File: config.mk
export PLATFORM = asap7
export DESIGN_NAME = uart_tx_fifo
export DESIGN_NICKNAME = d
export VERILOG_FILES = /design/src/rtl/uart_pkg.sv /design/src/rtl/sync_fifo.sv /design/src/rtl/uart_tx_fifo.sv
export SDC_FILE = /design/constraint.sdc
export NUM_CORES = 1
export LEC_CHECK = 0
export BUFFER_PORTS_ARGS = -buffer_cell BUFx2_ASAP7_75t_R
export CAP_MARGIN = 40
export CORE_UTILIZATION = 60
export CORNER = TC
export CTS_CLUSTER_SIZE = 24
export DETAILED_ROUTE_END_ITERATION = 6
export PLACE_DENSITY_LB_ADDON = 0.3
export SYNTH_ARGS = -nofsm -noshare
export SYNTH_HDL_FRONTEND = slang
export SYNTH_SLANG_ARGS = --single-unit
File: constraint.sdc
# times in ps, capacitances in fF
create_clock -name clock -period 440 [get_ports clock]
set_input_delay 22 -clock clock [delete_from_list [all_inputs] [get_ports clock]]
set_output_delay 22 -clock clock [all_outputs]
set_load 2 [all_outputs]
File: src/rtl/uart_pkg.sv
// Shared UART definitions: parity encodings, transmitter states and frame sizing.
package uart_pkg;

    localparam int unsigned PARITY_NONE = 0;
    localparam int unsigned PARITY_ODD  = 1;
    localparam int unsigned PARITY_EVEN = 2;

    typedef enum logic [2:0] {
        TX_IDLE,
        TX_START,
        TX_DATA,
        TX_PARITY,
        TX_STOP
    } tx_state_e;

    // Total bit periods in one frame: start + data + optional parity + stop.
    function automatic int unsigned frame_bits(input int unsigned data_bits,
                                               input int unsigned parity,
                                               input int unsigned stop_bits);
        return 1 + data_bits + ((parity != PARITY_NONE) ? 1 : 0) + stop_bits;
    endfunction

endpackage

File: src/rtl/sync_fifo.sv
// Single-clock FIFO with registered occupancy count and same-cycle push/pop.
module sync_fifo #(
    parameter int unsigned WIDTH = 8,
    parameter int unsigned DEPTH = 4
) (
    input  logic                       clock,
    input  logic                       reset_n,
    input  logic                       push,
    input  logic [WIDTH-1:0]           push_data,
    input  logic                       pop,
    output logic [WIDTH-1:0]           head_c,
    output logic [$clog2(DEPTH+1)-1:0] count,
    output logic                       not_full
);

    localparam int unsigned PW = $clog2(DEPTH);
    localparam int unsigned CW = $clog2(DEPTH+1);

    logic [WIDTH-1:0] mem [DEPTH];
    logic [PW-1:0]    wr_ptr;
    logic [PW-1:0]    rd_ptr;
    logic [CW-1:0]    count_d;

    assign head_c = mem[rd_ptr];

    always_comb begin
        count_d = count;
        case ({push, pop})
            2'b10:   count_d = count + CW'(1);
            2'b01:   count_d = count - CW'(1);
            default: count_d = count;
        endcase
    end

    always_ff @(posedge clock) begin
        if (push) mem[wr_ptr] <= push_data;
    end

    // Pointers wrap naturally because DEPTH is a power of two.
    always_ff @(posedge clock or negedge reset_n) begin
        if (!reset_n) begin
            wr_ptr   <= '0;
            rd_ptr   <= '0;
            count    <= '0;
            not_full <= 1'b1;
        end else begin
            if (push) wr_ptr <= wr_ptr + PW'(1);
            if (pop)  rd_ptr <= rd_ptr + PW'(1);
            count    <= count_d;
            not_full <= (count_d != CW'(DEPTH));
        end
    end

endmodule

File: src/rtl/uart_tx_fifo.sv
// UART transmitter fed by an input FIFO; frames go out back-to-back while data
// is queued and CTS is asserted at frame start.
module uart_tx_fifo
    import uart_pkg::*;
#(
    parameter int unsigned CLOCKS_PER_BIT = 1,
    parameter int unsigned DATA_BITS      = 8,
    parameter int unsigned PARITY         = 0,
    parameter int unsigned STOP_BITS      = 1,
    parameter int unsigned FIFO_DEPTH     = 4
) (
    input  logic                            clock,
    input  logic                            reset_n,
    input  logic                            in_valid,
    output logic                            in_ready,
    input  logic [DATA_BITS-1:0]            in_data,
    input  logic                            cts_n,
    output logic                            serial_tx,
    output logic                            active,
    output logic [$clog2(FIFO_DEPTH+1)-1:0] fifo_count
);

    localparam int unsigned CNT_W = (CLOCKS_PER_BIT > 1) ? $clog2(CLOCKS_PER_BIT) : 1;
    localparam int unsigned BIT_W = $clog2(DATA_BITS);

    if (CLOCKS_PER_BIT < 1) begin : g_bad_cpb
        $error("CLOCKS_PER_BIT must be >= 1");
    end
    if (DATA_BITS < 5 || DATA_BITS > 9) begin : g_bad_data
        $error("DATA_BITS must be in 5..9");
    end
    if (PARITY > PARITY_EVEN) begin : g_bad_parity
        $error("PARITY must be 0, 1 or 2");
    end
    if (STOP_BITS < 1 || STOP_BITS > 2) begin : g_bad_stop
        $error("STOP_BITS must be 1 or 2");
    end
    if (FIFO_DEPTH < 2 || (FIFO_DEPTH & (FIFO_DEPTH - 1)) != 0) begin : g_bad_depth
        $error("FIFO_DEPTH must be a power of two >= 2");
    end

    tx_state_e            state_q, state_d;
    logic [CNT_W-1:0]     clk_cnt_q, clk_cnt_d;
    logic [BIT_W-1:0]     bit_cnt_q, bit_cnt_d;
    logic [DATA_BITS-1:0] shift_q, shift_d;
    logic                 par_q, par_d;
    logic                 tx_d, active_d;
    logic                 pop, push, tick, can_start, start_frame;
    logic [DATA_BITS-1:0] head_c;

    assign push      = in_valid && in_ready;
    assign tick      = (clk_cnt_q == CNT_W'(CLOCKS_PER_BIT - 1));
    assign can_start = (fifo_count != '0) && !cts_n;

    sync_fifo #(
        .WIDTH (DATA_BITS),
        .DEPTH (FIFO_DEPTH)
    ) u_fifo (
        .clock     (clock),
        .reset_n   (reset_n),
        .push      (push),
        .push_data (in_data),
        .pop       (pop),
        .head_c    (head_c),
        .count     (fifo_count),
        .not_full  (in_ready)
    );

    // Next-state and next-line logic; serial_tx is registered from tx_d.
    always_comb begin
        state_d     = state_q;
        clk_cnt_d   = tick ? '0 : clk_cnt_q + CNT_W'(1);
        bit_cnt_d   = bit_cnt_q;
        shift_d     = shift_q;
        par_d       = par_q;
        tx_d        = serial_tx;
        active_d    = active;
        pop         = 1'b0;
        start_frame = 1'b0;
        case (state_q)
            TX_IDLE: begin
                clk_cnt_d = '0;
                if (can_start) start_frame = 1'b1;
            end
            TX_START: begin
                if (tick) begin
                    state_d   = TX_DATA;
                    tx_d      = shift_q[0];
                    shift_d   = shift_q >> 1;
                    bit_cnt_d = '0;
                end
            end
            TX_DATA: begin
                if (tick) begin
                    if (bit_cnt_q == BIT_W'(DATA_BITS - 1)) begin
                        bit_cnt_d = '0;
                        if (PARITY != PARITY_NONE) begin
                            state_d = TX_PARITY;
                            tx_d    = par_q;
                        end else begin
                            state_d = TX_STOP;
                            tx_d    = 1'b1;
                        end
                    end else begin
                        tx_d      = shift_q[0];
                        shift_d   = shift_q >> 1;
                        bit_cnt_d = bit_cnt_q + BIT_W'(1);
                    end
                end
            end
            TX_PARITY: begin
                if (tick) begin
                    state_d   = TX_STOP;
                    tx_d      = 1'b1;
                    bit_cnt_d = '0;
                end
            end
            TX_STOP: begin
                if (tick) begin
                    if (bit_cnt_q == BIT_W'(STOP_BITS - 1)) begin
                        if (can_start) begin
                            start_frame = 1'b1;
                        end else begin
                            state_d  = TX_IDLE;
                            active_d = 1'b0;
                            tx_d     = 1'b1;
                        end
                    end else begin
                        bit_cnt_d = bit_cnt_q + BIT_W'(1);
                    end
                end
            end
            default: state_d = TX_IDLE;
        endcase
        // Frame start is shared by the idle path and the back-to-back path.
        if (start_frame) begin
            pop       = 1'b1;
            shift_d   = head_c;
            par_d     = (^head_c) ^ (PARITY == PARITY_ODD);
            state_d   = TX_START;
            tx_d      = 1'b0;
            active_d  = 1'b1;
            clk_cnt_d = '0;
        end
    end

    always_ff @(posedge clock or negedge reset_n) begin
        if (!reset_n) begin
            state_q   <= TX_IDLE;
            clk_cnt_q <= '0;
            bit_cnt_q <= '0;
            shift_q   <= '0;
            par_q     <= 1'b0;
            serial_tx <= 1'b1;
            active    <= 1'b0;
        end else begin
            state_q   <= state_d;
            clk_cnt_q <= clk_cnt_d;
            bit_cnt_q <= bit_cnt_d;
            shift_q   <= shift_d;
            par_q     <= par_d;
            serial_tx <= tx_d;
            active    <= active_d;
        end
    end

endmodule

==> results.md, run 1 <==
Drt:
- Once detail routing completed, the nets flagged for antenna violations numbered 0.
- The mean number of vias per cell is 6.68.
- The DRC violation total after the first TritonRoute iteration is 65.
- The wire length after detailed routing is 656 microns.
- The total via count after detailed routing is 2785.
- The detailed-route DRC error count is 0.
- Dividing the detail-routed wire length by the instance count gives 1.57 microns.
- The first TritonRoute pass finished after 2 iterations.

Critical path:
- The maximum fanout count along the critical path is 23.
- The largest single stage delay on the critical path is 104 ps.
- The critical path class is flop to flop.
- The worst setup path is captured at a flop.
- The slowest cell on the critical path is DFFASRHQNx1_ASAP7_75t_R.
- The signal on the critical path passes through NAND3x2 > AO211x2 > INVx4 > AND3x1 > AO21x1 > XNOR2x2.
- The critical path data required time is 485 ps.
- STA puts the critical path data arrival time at 372 ps.
- The number of buffers and inverters on the critical path is 1.
- The kind of cell with the highest combined delay along the critical path is flip-flops.
- The critical path startpoint category is a flop.

Global routing:
- For this run, the total global-route usage over all layers was measured as 0.0756.
- The first-pass GRT wire length is 1090 microns.
- The number of global-route vias before repair came to 2469.
- Entering global routing, the biggest net connects 35 pins.
- The sum of overflow across all layers after global routing is 0.

Logic synthesis:
- The register bit count reported by yosys is 56.
- The share of the synthesized area in compound gates (AO/OA/AOI/OAI) is 0.221.
- For this run, the register share of the synthesized area comes to 0.433.
- Yosys attributes the largest share of cell area to DFFHQNx1_ASAP7_75t_R 22%, DFFASRHQNx1_ASAP7_75t_R 21%, OA21x2_ASAP7_75t_R 9.4%.
- The post-synthesis cell type with the largest combined area is DFFHQNx1_ASAP7_75t_R.
- The synthesized-area fraction occupied by and/or/nand/nor cells is 0.213.
- A synthesized cell averages 0.138 sq um.
- Of the total synthesized cell area, the portion taken by XOR and XNOR cells is 0.0305.
- After synthesis, the netlist uses 35 different library cells.
- The main combinational cell family by area after synthesis is compound AO/OA/AOI/OAI gates.
- The warning count from the yosys run is 1.
- Summing every instance area after synthesis gives 42.5 sq um.
- Counting every instance in the synthesized netlist gives 308.
- The top cell type's share of synthesized area is 0.219.
- The synthesized-area fraction occupied by adder cells is 0.

CTS:
- CTS saw 56 sinks.
- The clock edge transition at the registers on the reported setup and hold paths is 49 ps.
- The count of cells resized by post-cts repair is 0.
- The number of H-tree branching levels is 2.
- The TritonCTS clock tree is done.
- Buffers inserted during clock tree synthesis total 5.
- The number of buffers on the longest clock path is 2.
- In this run the clock root is driven by a BUFx2_ASAP7_75t_R.
- The clock reaches the later pin of the worst-skew pair after 60 ps.

Placed design:
- The final weighted congestion in routability-driven placement is 0.567.
- The pre-CTS setup slack is 124 ps.
- The number of placed instances, taps included, is 387.
- The count of port buffers added during placement is 17.
- Detailed placement ended at an HPWL of 451 microns.

Cells and area:
- Leaving out fill and tap cells, the most frequent cells in the layout are 44 x NAND2x1_ASAP7_75t_R, 44 x BUFx2_ASAP7_75t_R, 39 x OA21x2_ASAP7_75t_R.
- The number of nets in the layout is 368.
- The final cell count without fillers is 417.
- Compared with the post-synthesis result, the final layout area differs by 9.77%.
- The fraction of final layout cells with drive strength greater than 1 is 0.353.
- The number of antenna diodes in the final layout is 0.
- Once layout is complete, the utilization of the core stands at 0.689.

Power and ir drop:
- The share of total power dissipated in combinational logic is 0.480.
- The internal power summed over all cells is 539 uW.
- The power dissipated by switching net loads is 304 uW.
- The analysis attributes to cell leakage a power of 0.0330 uW.
- The power density relative to cell area is 18100 nW/um^2.
- The clock power share is 0.105.
- Of the total power, the share spent switching nets is 0.360.
- The share of total power dissipated in sequential elements is 0.415.
- VDD sags by at most 0.00405 V.

STA:
- The transition time at the pin with the least slew margin is 153 ps.
- The setup TNS after final layout is 0 ps.
- In this run the tightest slew margin relative to its limit is 0.521.
- The hold violation total from the final report was 0.
- Timing would allow up to 3060 MHz.
- On the final layout, the worst hold slack is 6.14 ps.
- The count of endpoints failing setup in the final report is 0.
- The max-slew violation total from the final report is 0.
- Setup repair after global routing left no endpoint under its margin.
- Clock skew on the completed layout was measured at 6.99 ps.
- The shortest clock period the worst path allows after layout is 327 ps.
- After layout, the worst setup slack is 113 ps.
- The final clock period utilization by the worst path is 0.743.

Outcome:
- The flow ran to the end, and the final reports show no timing, DRC or antenna violations.

Floorplanning:
- The core region is 67.8 sq um.
- The number of standard-cell rows in the floorplan is 30.
- The effective utilization at floorplan is 0.628.
- The vertical die dimension is 10.4 microns.
- During I/O placement, the number of pins put on the boundary was 18.
- The die covers 109 sq um.
- The horizontal die dimension is 10.4 microns.

Min path:
- The worst min-delay path class is primary input to flop.

Flow run:
- The count of maximum capacitance violations is 0.
[Yosys cell counts, drive strengths merged]
library cell / n
NOR2: 13
NAND2: 46
XNOR2: 8
BUF: 22
AND4: 3
TIEHI: 1
OR4: 2
DFFHQN: 32
AO221: 1
AO31: 2
OR5: 2
AND3: 10
OA21: 39
OA211: 17
AO21: 16
AO211: 2
NAND3: 1
AO32: 3
INV: 38
OR3: 18
DFFASRHQN: 24
OAI21: 5
AND2: 3
[metrics by stage]
step / power [uW] / cell area [sq um]
2_1_floorplan: 757 / 43.6
3_3_place_gp: 749 / 44.1
3_5_place_dp: 756 / 44.1
4_1_cts: 842 / 46.7
5_1_grt: 870 / 46.7
6_report: 843 / 46.7
[cell families (layout without fill, tap and decap cells)]
kind of cell    after synthesis  after routing
compound gates               85             85
xor+xnor                      8              8
buf+inv                      60             86
flops                        56             56
other cells                   1             24
simple gates                 98             98
[worst reg2reg max path, delay by kind of cell (launching register included)]
family,cells,stage delay (ps)
simple gates,2,61
flops,1,104
xor+xnor,1,29
buf+inv,1,38
compound gates,2,81
[path summary, 6_finish.rpt]
path,start,end,slack [ps],cells past startpoint
worst max-delay path,bit_cnt_q[1],u_fifo.count[1],113,6
worst min-delay path,in_valid,u_fifo.wr_ptr[0],6,3
worst max register to register,bit_cnt_q[1],u_fifo.count[1],113,6
worst min register to register,active,active,56,1
max in group asynchronous,reset_n,u_fifo.not_full,350,5
min in group asynchronous,reset_n,serial_tx,8,5
[sequential cells by signal, indices dropped and copies added, names as in the netlist]
name             cells
u_fifo.not_full      1
u_fifo.rd_ptr        2
bit_cnt_q            3
u_fifo.count         3
shift_q              8
u_fifo.mem          32
active               1
u_fifo.wr_ptr        2
state_q              3
serial_tx            1
[what timing repair did]
item | CTS | global route
hold endpoints to repair | 56 | 0
endpoints found under the setup margin | 0 | 0
setup buffers | 0 | 0
hold buffers | 22 | 0
[power groups by stage]
stage          logic [uW]  registers, uW  clock network, uW
5_1_grt               423            354               93.4
2_1_floorplan         425            332                  0
3_5_place_dp          399            357                  0
4_1_cts               404            350               89.0
6_report              405            350               88.7
3_3_place_gp          394            355                  0
[layout make-up]
| type | count | area (sq um) |
|---|---|---|
| Clock buffer | 7 | 0.977 |
| Clock inverter | 1 | 0.0437 |
| Fill cell | 342 | 21.1 |
| Inverter | 38 | 1.78 |
| Multi-Input combinational cell | 191 | 19.7 |
| Sequential cell | 56 | 18.4 |
| Tap cell | 60 | 1.75 |
| Tie cell | 24 | 1.05 |
| Timing Repair Buffer | 40 | 2.93 |
[metal layers]
metal / GRT usage / wire, microns / vias to the layer above
M1: - / - / 1090
M2: 0.171 / 256 / 1539
M3: 0.153 / 329 / 136
M4: 0.0196 / 48 / 20
M5: 0.0238 / 21 / 0
M6: 0 / 0 / 0
M7: 0 / 0 / -
(Power assumes the default switching activity.)
==> run 2: changes to the inputs <==
Settings changed: ABC_AREA from default to 1, CORE_UTILIZATION 60 to 54.
Clock period 440 ps to 280 ps, I/O delays scaled along.
==> results.md, run 2 <==
STA:
- Setup repair after global routing could not meet its margin everywhere.
- The count of endpoints failing setup in the final report is 0 (unchanged).
- The final worst slack came to 6.68 ps (-106 ps).
- The hold violation total from the final report was 0 (unchanged).
- The transition time at the pin with the least slew margin came to 109 ps (-44.6 ps).
- The maximum frequency from static timing analysis was 3660 MHz (+20%).
- The worst slew slack as a fraction of its limit came to 0.660 (+0.139).
- The shortest clock period the worst path allows after layout is 273 ps (-53.6 ps).
- The tightest hold margin is 5.90 ps (-0.247 ps).
- The final clock period utilization by the worst path is 0.976 (+0.233).
- The post-route clock skew is 6.88 ps (-0.112 ps).
- The max-slew violation total from the final report is 0 (unchanged).

Floorplanning:
- The horizontal die dimension was 10.4 microns (-0.26%).
- The floorplan die area is 108 sq um (-0.52%).
- The effective utilization at floorplan was 0.565 (-0.0628).
- The vertical die dimension was 10.4 microns (-0.26%).
- The top-level port count is 18 (unchanged).
- The number of standard-cell rows in the floorplan was 30 (unchanged).
- The placeable core region is 67.4 sq um (-0.65%).

Global routing:
- The most congested layer reported by global routing is M2.
- The first-pass GRT wire length is 1010 microns (-7.9%).
- The routing usage on M4 is 0.0196 (unchanged).
- The global routing usage on M2 is 0.153 (-0.0183).
- The maximum number of pins on one net before global-route repair is 25 (-29%).
- The M3 track demand over resource in global routing was 0.152 (-0.00170).
- The number of global-route vias before repair came to 2372 (-3.9%).
- The sum of overflow across all layers after global routing was 0 (unchanged).
- The aggregate global-route resource usage is 0.0703 (-0.00536).

Logic synthesis:
- The share of async-settable or async-resettable flops after synthesis came to 0.429 (unchanged).
- In the synthesized netlist the dominant register cell turns out to be DFFHQNx1_ASAP7_75t_R.
- The sequential area share after synthesis is 0.484 (+0.0513).
- The warning count from the yosys run is 1 (unchanged).
- In the post-synthesis netlist, the biggest area contributors are DFFHQNx1_ASAP7_75t_R 25%, DFFASRHQNx1_ASAP7_75t_R 24%, AO21x1_ASAP7_75t_R 19%.
- The number of cells produced by synthesis is 273 (-11%).
- The post-synthesis area per instance is 0.139 sq um (+0.87%).
- By count the netlist is led by 81 x AO21x1_ASAP7_75t_R, 43 x NOR2x1_ASAP7_75t_R, 32 x DFFHQNx1_ASAP7_75t_R.
- By instance count, the leading cell after synthesis is AO21x1_ASAP7_75t_R.
- The synthesized area came to 38.0 sq um (-11%).
- The register bit count reported by yosys was 56 (unchanged).
- The top cell type's share of synthesized area is 0.245 (+0.0260).
- The count of distinct cell types in the synthesized netlist is 28 (-20%).
- The post-synthesis cell type with the largest combined area is DFFHQNx1_ASAP7_75t_R.

Critical path:
- The critical path starts at bit_cnt_q[0].
- The worst reg2reg path endpoint is u_fifo.not_full.
- The most repeated library cell on the critical path is NAND3x1_ASAP7_75t_R.
- The most critical setup path has its endpoint at u_fifo.not_full.
- Walking the worst path, the cells encountered are NAND3x1 > AOI21x1 > NAND3x1 > BUFx6f > AND2x2 > XOR2x2 > NAND3x2.
- By startpoint and endpoint, the worst setup path is classified as flop to flop.
- The critical path data required time came to 320 ps (-165 ps).
- The internal reg-to-reg setup slack was 7 ps (-106 ps).
- STA classifies the critical path endpoint as a flop.
- The arrival time at the worst endpoint is 313 ps (-59 ps).
- The slowest cell on the critical path is DFFASRHQNx1_ASAP7_75t_R.
- The critical path startpoint category is a flop.
- The worst reg-to-reg path cell count was 7 (+1).
- The delay of the slowest cell on the worst path is 73 ps (-30 ps).
- In this run the critical register-to-register path is launched from bit_cnt_q[0].
- The maximum fanout count along the critical path is 4 (-83%).

CTS:
- The TritonCTS clock tree is done.
- The clock edge transition at the registers on the reported setup and hold paths is 49 ps (about the same).
- The total clock sinks is 56 (unchanged).
- The TritonCTS buffer count is 5 (unchanged).
- Clock tree synthesis selected as its root buffer the cell BUFx2_ASAP7_75t_R.
- The number of buffers on the longest clock path is 2 (unchanged).
- The number of H-tree branching levels is 2 (unchanged).
- The worst-skew pair later-pin latency is 59 ps (about the same).

Cells and area:
- The count of filler cells inserted in the layout came to 331 (-3.2%).
- The number of nets in the layout came to 357 (-3.0%).
- The fraction of final layout cells with drive strength greater than 1 is 0.251 (-0.101).
- Ranked by flip-flop count, first place goes to u_fifo.mem.
- The sequential standard cell area is 18.4 sq um (unchanged).
- The final cell count without fillers is 406 (-2.6%).
- The largest registers in the layout are u_fifo.mem x32, shift_q x8.
- The flip-flop count of the largest register after layout is 32 (unchanged).
- The area of combinational cells with multiple inputs is 17.4 sq um (-12%).
- The area added between synthesis and finish is 17.7%.
- The commonest non-fill, non-tap cell in the layout is AO21x1_ASAP7_75t_R.
- The diode insertion count for antenna repair is 0 (unchanged).
- Leaving out fill and tap cells, the most frequent cells in the layout are 81 x AO21x1_ASAP7_75t_R, 43 x NOR2x1_ASAP7_75t_R, 43 x BUFx2_ASAP7_75t_R.

Flow run:
- The count of maximum capacitance violations is 0 (unchanged).

Power and ir drop:
- The worst voltage drop across the vdd grid was 0.00702 V (+73%).
- The leakage power figure is 0.0308 uW (-6.7%).
- The power density relative to cell area is 29700 nW/um^2 (+64%).
- The overall power of the completed layout came to 1330 uW (+58%).

Drt:
- The mean number of vias per cell came to 6.01 (-10%).
- The wire length after detailed routing is 605 microns (-7.8%).
- The number of search-and-repair iterations in the first detailed-routing pass is 2 (unchanged).
- The final routed wire length divided by cell count is 1.49 microns (-5.3%).
- The post-route antenna net violation count was 0 (unchanged).
- The total via count after detailed routing is 2441 (-12%).
- The detailed-route DRC error count is 0 (unchanged).
- The DRC violation total after the first TritonRoute iteration was 35 (-46%).

Placed design:
- The number of placed instances, taps included is 375 (-3.1%).
- The pre-CTS setup slack was 5.07 ps (-119 ps).
- The final weighted congestion in routability-driven placement is 0.543 (-4.2%).
- The estimated wirelength of the detail-placed design is 431 microns (-4.6%).
- The count of port buffers added during placement was 17 (unchanged).

Min path:
- The worst min-delay path class is primary input to flop.

Outcome:
- The run finished with clean final reports.
-- run 2: changes by cell type after synthesis, moves of 5 or more --
cell,before,now
NOR2x1_ASAP7_75t_R,13,43
XNOR2x2_ASAP7_75t_R,7,0
NAND2x1_ASAP7_75t_R,44,5
AOI21x1_ASAP7_75t_R,0,6
OA211x2_ASAP7_75t_R,17,1
OR3x1_ASAP7_75t_R,18,0
XOR2x2_ASAP7_75t_R,0,6
AO21x1_ASAP7_75t_R,15,81
INVx1_ASAP7_75t_R,35,24
OA21x2_ASAP7_75t_R,39,2
AOI22x1_ASAP7_75t_R,0,5
-- run 2: where the power goes --
part           total, uW  internal [uW]  leakage, uW  switching, uW
registers            524            441       0.0116           83.0
logic                701            348       0.0185            353
clock network        105           34.7     0.000682           70.2
total               1330            823       0.0308            506
-- run 2: cell type report --
class	instances	area share
clock buffers	8	0.0150
inverters	28	0.0293
multi-input cells	177	0.389
flip-flops and latches	56	0.411
well taps	60	0.0391
tie cells	24	0.0234
repair buffers	53	0.0928
-- run 2: what timing repair did --
item | 4_1_cts | 5_1_grt
hold buffers | 20 | 0
resized for setup | 1 | 1
setup buffers | 1 | 2
pin swaps | 0 | 4
cloned | 0 | 0
endpoints found under the setup margin | 1 | 2
endpoints found under the hold margin | 57 | 0
-- run 2: cell families (layout without fill, tap and decap cells) --
kind of cell	Yosys count	after routing	share of synthesized area
AND/OR/NAND/NOR	69	69	0.178
other	1	24	0.00115
flip-flops	56	56	0.484
XOR/XNOR	6	6	0.0253
buffers and inverters	39	89	0.0563
AO/OA/AOI/OAI	102	102	0.255
-- run 2: per-layer routing --
metal | routed length, microns | part of all wire | vias to the layer above
M1 | - | - | 1022
M6 | 0 | 0 | 0
M2 | 241 | 0.40 | 1326
M5 | 8 | 0.013 | 0
M4 | 36 | 0.060 | 10
M7 | 0 | 0 | -
M3 | 319 | 0.53 | 83
-- run 2: worst max-delay path: cells and delay by family, from the launching register on --
| kind | cells | cell delay, ps |
|---|---|---|
| AO/OA/AOI/OAI | 1 | 24 |
| XOR/XNOR | 1 | 33 |
| buffers and inverters | 1 | 23 |
| AND/OR/NAND/NOR | 4 | 100 |
| flip-flops | 1 | 73 |
-- run 2: per-stage QoR --
stage,area [sq um],TNS (ps),util
final,44.8,0,0.665
after floorplan,39.0,0,-
after global placement,42.3,0,0.628
after detailed placement,42.3,0,0.628
after CTS,44.5,0,0.661
after global routing,44.8,-2.00,0.665
-- run 2: worst min-delay path by stage --
stage | from | end | slack (ps) | depth (start not counted)
after floorplan | reset_n | serial_tx | -13 | 0
after global placement | reset_n | bit_cnt_q[1] | 35 | 1
final | in_data[0] | u_fifo.mem[3][0] | 6 | 4
after global routing | in_data[3] | u_fifo.mem[0][3] | 3 | 4
after CTS | in_data[3] | u_fifo.mem[0][3] | 5 | 4
after detailed placement | reset_n | bit_cnt_q[1] | 36 | 1
